**src/rtl/uart_ctrl_pkg.sv**
```systemverilog
// Shared definitions for the UART echo controller: transmit FSM states
// and the default buffer depth / inter-byte gap.
package uart_ctrl_pkg;

  localparam int DEFAULT_DEPTH      = 8;
  localparam int DEFAULT_GAP_CYCLES = 0;
  localparam int GAP_CNT_W          = 16;

  typedef enum logic [1:0] {
    IDLE = 2'd0,
    LOAD = 2'd1,
    SEND = 2'd2,
    GAP  = 2'd3
  } tx_state_e;

endpackage

```
**src/rtl/sync_fifo.sv**
```systemverilog
// Byte-wide synchronous FIFO with show-ahead read data. A push into a full
// FIFO is accepted when a pop happens in the same cycle.
module sync_fifo #(
  parameter  int DEPTH = 8,
  localparam int AW    = (DEPTH > 1) ? $clog2(DEPTH) : 1,
  localparam int CW    = $clog2(DEPTH) + 1
) (
  input  logic          clk_i,
  input  logic          rst_ni,
  input  logic          push_i,
  input  logic [7:0]    wdata_i,
  input  logic          pop_i,
  output logic [7:0]    rdata_o,
  output logic [CW-1:0] count_o,
  output logic          full_o
);

  logic [7:0]    mem_q [DEPTH];
  logic [AW-1:0] wr_ptr_q, wr_ptr_d;
  logic [AW-1:0] rd_ptr_q, rd_ptr_d;
  logic [CW-1:0] count_q, count_d;
  logic          push_ok, pop_ok;

  assign full_o  = (count_q == CW'(DEPTH));
  assign pop_ok  = pop_i && (count_q != '0);
  assign push_ok = push_i && (!full_o || pop_ok);
  assign rdata_o = mem_q[rd_ptr_q];
  assign count_o = count_q;

  // Next pointer/occupancy values; pointers wrap naturally since DEPTH is a power of two.
  always_comb begin
    wr_ptr_d = wr_ptr_q;
    rd_ptr_d = rd_ptr_q;
    count_d  = count_q;
    if (push_ok) wr_ptr_d = wr_ptr_q + 1'b1;
    if (pop_ok)  rd_ptr_d = rd_ptr_q + 1'b1;
    if (push_ok && !pop_ok)      count_d = count_q + 1'b1;
    else if (!push_ok && pop_ok) count_d = count_q - 1'b1;
  end

  // Pointer and occupancy registers, cleared by reset so buffered data is lost.
  always_ff @(posedge clk_i or negedge rst_ni) begin
    if (!rst_ni) begin
      wr_ptr_q <= '0;
      rd_ptr_q <= '0;
      count_q  <= '0;
    end else begin
      wr_ptr_q <= wr_ptr_d;
      rd_ptr_q <= rd_ptr_d;
      count_q  <= count_d;
    end
  end

  // Storage array; contents need no reset because occupancy gates every read.
  always_ff @(posedge clk_i) begin
    if (push_ok) mem_q[wr_ptr_q] <= wdata_i;
  end

endmodule

```
**src/rtl/uart_fifo_ctrl.sv**
```systemverilog
// UART echo controller: buffers received bytes and feeds them back to the
// transmitter in arrival order, with an optional idle gap after each byte.
module uart_fifo_ctrl
  import uart_ctrl_pkg::*;
#(
  parameter int DEPTH      = DEFAULT_DEPTH,
  parameter int GAP_CYCLES = DEFAULT_GAP_CYCLES
) (
  input  logic                  sysclk,
  input  logic                  rst_n,
  input  logic                  rx_done_sig,
  input  logic [7:0]            rx_data,
  input  logic                  tx_done_sig,
  input  logic                  clr_overrun,
  output logic                  rx_en_sig,
  output logic                  tx_en_sig,
  output logic [7:0]            tx_data,
  output logic [$clog2(DEPTH):0] fifo_count,
  output logic                  overrun
);

  localparam int CW = $clog2(DEPTH) + 1;
  localparam logic [GAP_CNT_W-1:0] GAP_LAST =
    (GAP_CYCLES > 0) ? GAP_CNT_W'(GAP_CYCLES - 1) : '0;

  tx_state_e            state_q;
  logic                 tx_en_q;
  logic [7:0]           tx_data_q;
  logic [GAP_CNT_W-1:0] gap_cnt_q;
  logic                 overrun_q;
  logic                 rx_en_q;

  logic [CW-1:0] count;
  logic [7:0]    fifo_head;
  logic          fifo_full;
  logic          pop;
  logic          drop;

  // The transmitter only takes a byte from the buffer while it is idle.
  assign pop  = (state_q == IDLE) && (count != '0);
  assign drop = rx_done_sig && fifo_full && !pop;

  sync_fifo #(
    .DEPTH (DEPTH)
  ) u_fifo (
    .clk_i   (sysclk),
    .rst_ni  (rst_n),
    .push_i  (rx_done_sig),
    .wdata_i (rx_data),
    .pop_i   (pop),
    .rdata_o (fifo_head),
    .count_o (count),
    .full_o  (fifo_full)
  );

  // Transmit sequencer: pop into the data register, raise enable, hold until done, then optional gap.
  always_ff @(posedge sysclk or negedge rst_n) begin
    if (!rst_n) begin
      state_q   <= IDLE;
      tx_en_q   <= 1'b0;
      tx_data_q <= 8'h00;
      gap_cnt_q <= '0;
    end else begin
      case (state_q)
        IDLE: begin
          if (pop) begin
            tx_data_q <= fifo_head;
            state_q   <= LOAD;
          end
        end
        LOAD: begin
          tx_en_q <= 1'b1;
          state_q <= SEND;
        end
        SEND: begin
          if (tx_done_sig) begin
            tx_en_q <= 1'b0;
            if (GAP_CYCLES > 0) begin
              gap_cnt_q <= '0;
              state_q   <= GAP;
            end else begin
              state_q <= IDLE;
            end
          end
        end
        GAP: begin
          if (gap_cnt_q == GAP_LAST) begin
            gap_cnt_q <= '0;
            state_q   <= IDLE;
          end else begin
            gap_cnt_q <= gap_cnt_q + 1'b1;
          end
        end
        default: begin
          tx_en_q <= 1'b0;
          state_q <= IDLE;
        end
      endcase
    end
  end

  // Sticky drop flag and registered receive enable; a new drop wins over a clear.
  always_ff @(posedge sysclk or negedge rst_n) begin
    if (!rst_n) begin
      overrun_q <= 1'b0;
      rx_en_q   <= 1'b0;
    end else begin
      if (drop)             overrun_q <= 1'b1;
      else if (clr_overrun) overrun_q <= 1'b0;
      rx_en_q <= (count < CW'(DEPTH));
    end
  end

  assign rx_en_sig  = rx_en_q;
  assign tx_en_sig  = tx_en_q;
  assign tx_data    = tx_data_q;
  assign fifo_count = count;
  assign overrun    = overrun_q;

endmodule

```
**config.mk**
```make
export PLATFORM = ihp-sg13g2
export DESIGN_NAME = uart_fifo_ctrl
export DESIGN_NICKNAME = d
export VERILOG_FILES = /design/src/rtl/uart_ctrl_pkg.sv /design/src/rtl/sync_fifo.sv /design/src/rtl/uart_fifo_ctrl.sv
export SDC_FILE = /design/constraint.sdc
export NUM_CORES = 1
export LEC_CHECK = 0
export BUFFER_PORTS_ARGS = -buffer_cell sg13g2_buf_2
export CAP_MARGIN = 20
export CORE_MARGIN = 24
export CORE_UTILIZATION = 45
export CTS_CLUSTER_DIAMETER = 80
export DETAILED_ROUTE_END_ITERATION = 8
export PLACE_DENSITY_LB_ADDON = 0.2
export SETUP_SLACK_MARGIN = 0.15
export SYNTH_ARGS = -nofsm -noshare
export SYNTH_HDL_FRONTEND = slang
export SYNTH_SLANG_ARGS = --single-unit
export TNS_END_PERCENT = 1
```
**constraint.sdc**
```tcl
create_clock -name sysclk -period 3.4 [get_ports sysclk]
set_clock_uncertainty 0.15 [all_clocks]
set_input_delay 0.68 -clock sysclk [delete_from_list [all_inputs] [get_ports sysclk]]
set_output_delay 0.68 -clock sysclk [all_outputs]
set_load 0.02 [all_outputs]
```
==> results of run 1 <==
-- worst min-delay path by stage --
stage | depth (start not counted) | start | to | slack (ns)
4_1_cts | 1 | gap_cnt_q[15] | gap_cnt_q[15] | 0.13
3_5_place_dp | 1 | gap_cnt_q[15] | gap_cnt_q[15] | 0.13
6_report | 1 | gap_cnt_q[15] | gap_cnt_q[15] | 0.13
2_1_floorplan | 1 | gap_cnt_q[15] | gap_cnt_q[15] | 0.11
5_1_grt | 1 | gap_cnt_q[15] | gap_cnt_q[15] | 0.16
3_3_place_gp | 1 | gap_cnt_q[15] | gap_cnt_q[15] | 0.12
-- synthesized netlist by cell type (4+ instances only) --
cell,number,area (um2)
a21oi_1,21,191
buf_1,13,94.3
buf_2,12,109
buf_4,6,87.1
dfrbpq_1,103,5050
inv_1,6,32.7
mux2_1,65,1180
mux4_1,16,610
nand2_1,11,79.8
nand2b_1,7,63.5
nand3_1,8,72.6
nand4_1,6,65.3
nor2_1,16,116
nor2b_1,8,72.6
nor4_1,7,76.2
o21ai_1,11,99.8
xnor2_1,18,261
xor2_1,4,58.1
-- routing by layer --
metal	part of all wire	up-vias	wire, um	track usage
Metal1	-	1534	-	-
Metal4	0.010	0	128	0
Metal2	0.54	1280	6910	0.132
Metal3	0.45	33	5720	0.0838
Metal5	0	-	0	0
-- per-stage QoR --
| step | std cells | utilization | cell area (um2) | total power [mW] | setup slack (ns) |
|---|---|---|---|---|---|
| after detailed placement | 444 | 0.487 | 9180 | 3.74 | 1.30 |
| final | 470 | 0.529 | 9980 | 4.77 | 1.60 |
| after floorplan | 428 | - | 9130 | 3.47 | 1.84 |
| after CTS | 470 | 0.529 | 9980 | 4.81 | 1.58 |
| after global placement | 444 | 0.487 | 9180 | 3.71 | 1.32 |
| after global routing | 470 | 0.529 | 9980 | 4.99 | 1.45 |
-- report_power, final --
part,internal [mW],switching [mW]
Sequential,2.35,0.195
Clock,0.712,0.346
Combinational,0.673,0.490
-- worst max-delay path, delay by kind of cell (launching register included) --
family | cells | cell delay [ns]
mux | 1 | 0.28
compound gates | 2 | 0.43
flops | 1 | 0.22
simple gates | 1 | 0.59
-- registers in the layout (all words and copies together), names as in the netlist --
register         count
u_fifo.mem_q        64
gap_cnt_q           16
tx_data              8
u_fifo.count_o       4
u_fifo.rd_ptr_q      3
u_fifo.wr_ptr_q      3
state_q              2
overrun              1
rx_en_sig            1
tx_en_sig            1
-- cell families (layout without fill, tap and decap cells) --
family,Yosys count,after routing,share of synthesized area
AO/OA/AOI/OAI,36,36,0.0389
XOR/XNOR,22,22,0.0368
flip-flops,103,103,0.582
multiplexers,81,81,0.206
buffers and inverters,40,82,0.0454
other,1,64,0.000836
AND/OR/NAND/NOR,82,82,0.0903
-- cells in the final DEF, fill, tap and decap left out, drive strengths merged --
| master | synthesis | layout |
|---|---|---|
| or3 | 3 | 3 |
| a22oi | 3 | 3 |
| nor4 | 7 | 7 |
| nand3 | 8 | 8 |
| and4 | 3 | 3 |
| xor2 | 4 | 4 |
| nand2 | 11 | 11 |
| mux4 | 16 | 16 |
| or2 | 2 | 2 |
| xnor2 | 18 | 18 |
| inv | 6 | 15 |
| a21oi | 21 | 21 |
| o21ai | 11 | 11 |
| nor2b | 8 | 8 |
| nand3b | 2 | 2 |
| nor3 | 6 | 6 |
| tiehi | 1 | 64 |
| a221oi | 1 | 1 |
| dfrbpq | 103 | 103 |
| nand2b | 8 | 8 |
| mux2 | 65 | 65 |
| nand4 | 6 | 6 |
| nor2 | 18 | 18 |
| buf | 34 | 67 |
-- layout make-up --
class | count | area (um2)
Fill cell | 973 | 8890
Sequential cell | 103 | 5050
Multi-Input combinational cell | 221 | 3230
Clock buffer | 17 | 749
Tie cell | 64 | 464
Timing Repair Buffer | 50 | 412
Clock inverter | 9 | 49.0
Inverter | 6 | 32.7
==> metrics.txt, run 1 <==
initial antenna violation count 0; slew margin rel. 0.678; PD cells 477 nW/um2; Mapped Cells 365; Synth Flop Type dfrbpq_1; GR Overflow Total 0; TritonCTS Buffers 17; CP endpoint u_fifo.mem_q[5][7]; die width 187 um; CTS tree built; 1st-pass router iterations 4; vias in the first global route 3099; Die Area 34900 um2; failing checks fanout limit; max-fanout violation count 1; nets 476; WL/cell 27.1 um; I/O pin cnt 28; Final Cycle Share 0.529; cell area after synthesis 8680 um2; unrepaired setup endpoints after global routing false; critical path's slowest cell nor2_1; Root Buffer buf_8; post-DR vias/cell 6.06; share of cells above drive strength 1 0.106; H-tree levels 4; die height 187 um; crit path DAT 1.82 ns; worst-margin pin slew 0.808 ns; synth-to-layout area growth 15.1%; min-delay worst type reg2reg; # rows 36; Post-CTS Hold Buffers 0; Startpoint Class flip-flop; via count 2847; Register-to-Register Path Depth 4; CP dominant cell by count o21ai_1; Core Area 18900 um2; Sink Count 103; final-report hold violation count 0; CP required 3.42 ns; GRT Overall Usage 0.0527; hpwl dp 9.15 mm; max-cap viol count 0; worst-path cell chain o21ai_1 > o21ai_1 > nor2_1 > mux2_1; P_leak 628 nW; Synth Warn # 1; worst flop-to-flop path startpoint state_q[1]; maximum vdd ir drop 0.00781 V; Crit Path Category reg2reg; PostCTS Resize Cnt 0; max-slew violation count 0; CP max FO 8; fmax 556 MHz; Routability Congestion 0.453; Post-CTS Setup Inserts 0; DRC violation count after routing 0; Worst-Skew Late Latency 0.29 ns; CP peak stage delay 0.59 ns; Final ANT Viol Nets 0; largest net degree at the start of global routing 17; status finished, violations left; # diodes 0; Max clock buf depth 2; count of input and output buffers 27; r2r endpoint u_fifo.mem_q[5][7]; Final Critical Period 1.80 ns; syn_area_per_cell 23.8 um2; Starting Density 0.460; Worst R2R Setup Slack 1.60 ns; Reg clk slew, reported paths 0.03 ns; setup TNS 0 ns; first-pass GRT wire length 20.5 mm; Iter 0 DRT Violations 144; Synth Register Bits 103; register area share after synthesis 0.582; CP endpoint kind flip-flop; count of final setup violators 0; Fin Hold WS 0.131 ns; Total Wirelength 12.8 mm; worst setup path startpoint state_q[1]; Tapcells 0; post-synth cell types 30
No activity file was read; power rests on OpenSTA's default activity.
==> run 2: changes to the inputs <==
Clock period 3.4 ns to 1.5 ns, I/O delays scaled along.
==> metrics.txt, run 2 (same netlist as run 1, synthesis figures left out) <==
count of input and output buffers 27; synth-to-layout area growth 17.9%; Tapcells 0; worst-path cell chain o21ai_1 > buf_2 > o21ai_1 > buf_2 > nor3_2 > buf_2 > mux2_1; GR Overflow Total 0; Multi-input gate area 3230 um2; CP required 1.52 ns; GRT Overall Usage 0.0535; Iter 0 DRT Violations 111; largest net degree at the start of global routing 17; status finished, violations left; worst-margin pin slew 0.255 ns; final-report hold violation count 0; Final Cycle Share 0.869; r2r endpoint u_fifo.mem_q[3][3]; initial antenna violation count 0; post-layout instance area 10200 um2; Sink Count 103; maximum vdd ir drop 0.00737 V; Routability Congestion 0.453; most frequent cells in the layout dfrbpq_1 (102), mux2_1 (65), tiehi (64); CP max FO 6; crit path DAT 1.32 ns; Hold Path End overrun; I/O pin cnt 28; slew margin rel. 0.898; Die Area 34900 um2; dpl cell area 9350 um2; post-DR vias/cell 5.74; P_leak 610 nW; max-cap viol count 0; DRC violation count after routing 0; Final ANT Viol Nets 0; unrepaired setup endpoints after global routing true; max-fanout violation count 1; Startpoint Class flip-flop; 1st-pass router iterations 4; failing checks fanout limit; share of cells above drive strength 1 0.152; Final Critical Period 1.30 ns; Worst-Skew Late Latency 0.29 ns; critical path's slowest cell dfrbpq_2; setup TNS 0 ns; number of flip-flops in the largest register 64; Top reg by flops u_fifo.mem_q; CTS tree built; final-layout fill cell count 982; FF+latch area 5050 um2; Max clock buf depth 2; WL/cell 26.5 um; nets 498; Reg clk slew, reported paths 0.03 ns; Worst R2R Setup Slack 0.20 ns; min-delay worst type in2reg; Starting Density 0.460; count of final setup violators 0; # diodes 0; TritonCTS Buffers 17; # rows 36; CP peak stage delay 0.21 ns; CP dominant cell by count buf_2; H-tree levels 4; Total Wirelength 13.0 mm; vias in the first global route 3115; via count 2824; max-slew violation count 0; fmax 767 MHz; die width 187 um; die height 187 um; hpwl dp 9.39 mm; hold path cells 4; Root Buffer buf_8; PD cells 1070 nW/um2; worst min-delay path startpoint clr_overrun; CP endpoint kind flip-flop; most common cell after layout, fill and taps aside dfrbpq_1; Register-to-Register Path Depth 7; Crit Path Category reg2reg; Core Area 18900 um2; worst flop-to-flop path startpoint state_q[1]; first-pass GRT wire length 20.7 mm
[run 2: cell types whose count changed in the layout (fill, tap and decap cells not counted), sizes merged]
cell  previous run  this run
buf             67        89
[run 2: worst max path at each step]
stage / end / slack, ns / start / cells past startpoint
after floorplan: u_fifo.mem_q[1][0] / 0.20 / u_fifo.count_o[2] / 7
after global placement: u_fifo.mem_q[1][0] / 0.1 / u_fifo.count_o[2] / 4
after detailed placement: u_fifo.mem_q[1][6] / 0.09 / state_q[1] / 4
after CTS: u_fifo.mem_q[7][3] / 0.13 / state_q[1] / 6
after global routing: u_fifo.mem_q[3][3] / 0.11 / state_q[1] / 7
final: u_fifo.mem_q[3][3] / 0.20 / state_q[1] / 7
[run 2: through the flow]
step / cells / worst slack, ns / power (mW) / hold slack [ns] / utilization
2_1_floorplan: 428 / 0.201 / 7.87 / 0.110 / -
3_3_place_gp: 458 / 0.0977 / 8.53 / 0.126 / 0.495
3_5_place_dp: 458 / 0.0928 / 8.56 / 0.128 / 0.495
4_1_cts: 488 / 0.131 / 11.0 / 0.0566 / 0.540
5_1_grt: 492 / 0.106 / 11.5 / 0.0546 / 0.542
6_report: 492 / 0.196 / 10.9 / 0.0751 / 0.542
[run 2: what timing repair did]
item,4_1_cts,5_1_grt
resized for setup,0,4
setup buffers,4,4
setup endpoints to repair,49,74
pin swaps,1,3
hold buffers,0,0
[run 2: worst max-delay path: cells and delay by family (launching register included)]
family | cells | cell delay [ns]
simple gates | 1 | 0.09
compound gates | 2 | 0.17
mux | 1 | 0.19
flops | 1 | 0.21
buf+inv | 3 | 0.39
[run 2: layer usage]
metal | up-vias | wire, um | track usage
Metal5 | - | 0 | 0
Metal4 | 0 | 56 | 0
Metal3 | 19 | 5840 | 0.0874
Metal2 | 1228 | 7140 | 0.131
Metal1 | 1577 | - | -
[run 2: cell type report]
| cell class | instances | area share |
|---|---|---|
| flip-flops and latches | 103 | 0.493 |
| multi-input cells | 221 | 0.316 |
| clock buffers | 17 | 0.0732 |
| repair buffers | 72 | 0.0645 |
| tie cells | 64 | 0.0454 |
| clock inverters | 9 | 0.00479 |
| inverters | 6 | 0.00319 |
[run 2: power by group]
part	total, mW	internal [mW]	switching (mW)
Combinational	2.77	1.64	1.13
Clock	2.40	1.61	0.786
Sequential	5.77	5.33	0.443
Total	10.9	8.58	2.36
==> run 3: changes to the inputs <==
Settings changed: CORE_ASPECT_RATIO set to 0.8, SYNTH_HIERARCHICAL set to 1.
==> metrics.txt, run 3 <==
GRT Overall Usage 0.0539; crit path DAT 1.37 ns; critical path's slowest cell dfrbpq_2; number of flip-flops in the largest register 64; most common cell after layout, fill and taps aside dfrbpq_1; Iter 0 DRT Violations 124; vias in the first global route 3104; GR Overflow Total 0; CP endpoint kind flip-flop; Top reg by flops u_fifo/mem_q; post-DR vias/cell 5.83; Reg clk slew, reported paths 0.03 ns; post-synth cell types 31; Startpoint Class flip-flop; logic gate share of total power 0.259; Routability Congestion 0.473; Crit Path Category reg2reg; min-delay worst type in2reg; count of input and output buffers 27; pre-CTS setup slack 0.00199 ns; Worst R2R Setup Slack 0.16 ns; Starting Density 0.465; fmax 747 MHz; Sink Count 103; Root Buffer buf_8; Worst-Skew Late Latency 0.30 ns; hpwl dp 9.45 mm; Die Area 35200 um2; share of cells above drive strength 1 0.149; Pwr Total 11.2 mW; worst-margin pin slew 0.243 ns; P_leak 598 nW; max-slew violation count 0; slew margin rel. 0.903; largest net degree at the start of global routing 17; nets 482; DRC violation count after routing 0; Total Wirelength 13.4 mm; cell area after synthesis 8740 um2; Synth Register Bits 103; Synth area leaders dfrbpq_1 (58%), mux2_1 (17%), mux4_1 (7.0%); maximum vdd ir drop 0.00826 V; setup TNS 0 ns; clock network fraction of total power 0.221; worst flop-to-flop path startpoint u_fifo/count_o[3]; Core Area 18800 um2; Synth Warn # 4; status finished, violations left; final-layout fill cell count 979; max-cap viol count 0; Register-to-Register Path Depth 7; worst-path cell chain nor4_2 > nor3_2 > nand3b_1 > buf_2 > nand4_1 > buf_8 > mux2_1; PD cells 1080 nW/um2; CP endpoint u_fifo/mem_q[3][1]; Seq pwr share 0.520; r2r endpoint u_fifo/mem_q[3][1]; Synth Flop Type dfrbpq_1; register area share after synthesis 0.577; most frequent cells in the layout dfrbpq_1 (97), mux2_1 (81), tiehi (64); Buf+Inv Stages, Crit Path 2; # rows 32; CTS tree built; Max clock buf depth 2; CP max FO 8; Final ANT Viol Nets 0; Int Pwr 8.82 mW; TritonCTS Buffers 17; die width 204 um; most frequent cells after synthesis dfrbpq_1 (103), mux2_1 (81), mux4_1 (16), xnor2_1 (15); cell family with most CP delay simple AND/OR/NAND/NOR gates; Sw Ratio 0.213; # diodes 0; Mapped Cells 342; final worst slack 0.161 ns; Yosys top cell area share 0.577; Final Cycle Share 0.893; final-report hold violation count 0; 1st-pass router iterations 4; CP peak stage delay 0.20 ns; via count 2812; count of final setup violators 0; die height 173 um; max-fanout violation count 1; CP required 1.53 ns; worst setup path startpoint u_fifo/count_o[3]; most common cell in the synthesized netlist dfrbpq_1; Stages on worst setup path 7; Final Critical Period 1.34 ns; synth-to-layout area growth 18.9%; WL/cell 27.9 um; syn_area_per_cell 25.6 um2; P_sw 2.38 mW; unrepaired setup endpoints after global routing true; H-tree levels 4; initial antenna violation count 0; I/O pin cnt 28; Synth area leader dfrbpq_1; Tapcells 0; failing checks fanout limit; first-pass GRT wire length 20.9 mm
[run 3: changes by cell type in the layout (fill, tap and decap cells not counted), moves of 3 or more]
cell	change
a21oi_1	-16
and4_1	-3
buf_1	+7
buf_2	-13
buf_8	+7
dfrbpq_1	-5
dfrbpq_2	+5
mux2_1	+16
nand4_1	+7
nor2_1	-7
o21ai_1	-5
or3_1	-3
xnor2_1	-3
xor2_1	+3
[run 3: layer usage]
layer   routed length [um]  vias up  part of all wire  GRT usage
Metal1                   -     1542                 -          -
Metal2                7150     1250              0.53      0.127
Metal3                6190       20              0.46     0.0924
Metal4                  96        0            0.0071          0
Metal5                   0        -                 0          0
[run 3: worst min path at each step]
stage | start | endpoint | slack, ns | cells past startpoint
finish | clr_overrun | overrun | 0.05 | 3
detailed placement | gap_cnt_q[15] | gap_cnt_q[15] | 0.13 | 1
CTS | clr_overrun | overrun | 0.04 | 3
floorplan | gap_cnt_q[15] | gap_cnt_q[15] | 0.11 | 1
global placement | gap_cnt_q[15] | gap_cnt_q[15] | 0.13 | 1
global route | clr_overrun | overrun | 0.04 | 3
[run 3: power groups by stage]
stage	clock network (mW)	logic (mW)	registers (mW)
5_1_grt	2.62	3.16	5.93
2_1_floorplan	0	2.44	5.80
3_5_place_dp	0	2.89	5.87
3_3_place_gp	0	2.83	5.85
4_1_cts	2.52	2.95	5.84
6_report	2.48	2.90	5.83
[run 3: cell type report]
class / instances / area [um2] / share of cell area
Inverter: 5 / 27.2 / 0.00262
Tie cell: 64 / 464 / 0.0447
Clock inverter: 9 / 49.0 / 0.00471
Sequential cell: 103 / 5060 / 0.487
Timing Repair Buffer: 66 / 700 / 0.0674
Multi-Input combinational cell: 212 / 3300 / 0.318
Clock buffer: 23 / 793 / 0.0763
[run 3: timing repair]
action,4_1_cts,5_1_grt
hold buffers,0,0
setup buffers,6,0
resized for setup,4,1
gates cloned,0,0
endpoints found under the setup margin,70,69
pin swaps,4,1
[run 3: kinds of logic (layout without fill, tap and decap cells)]
group	Yosys count	in the layout	synth area share
other	1	64	0.000831
AOI/OAI and AO/OA	16	16	0.0180
xor gates and xnor gates	22	22	0.0365
muxes	97	97	0.238
and+or+nand+nor	77	77	0.0833
DFF	103	103	0.577
buffers and inverters	26	103	0.0459
[run 3: stage by stage]
step                instances  cell area (um2)   util  hold slack (ns)
floorplan                 405             9270      -            0.110
global placement          444             9480  0.504            0.127
detailed placement        444             9480  0.504            0.133
CTS                       482            10400  0.552           0.0441
global route              482            10400  0.552           0.0403
finish                    482            10400  0.552           0.0516
[run 3: worst register-to-register path: stages, from the launching register on]
cell and delay, ns:
dfrbpq_2 0.20, nor4_2 0.16, nor3_2 0.06, nand3b_1 0.15, buf_2 0.15, nand4_1 0.08, buf_8 0.12, mux2_1 0.16
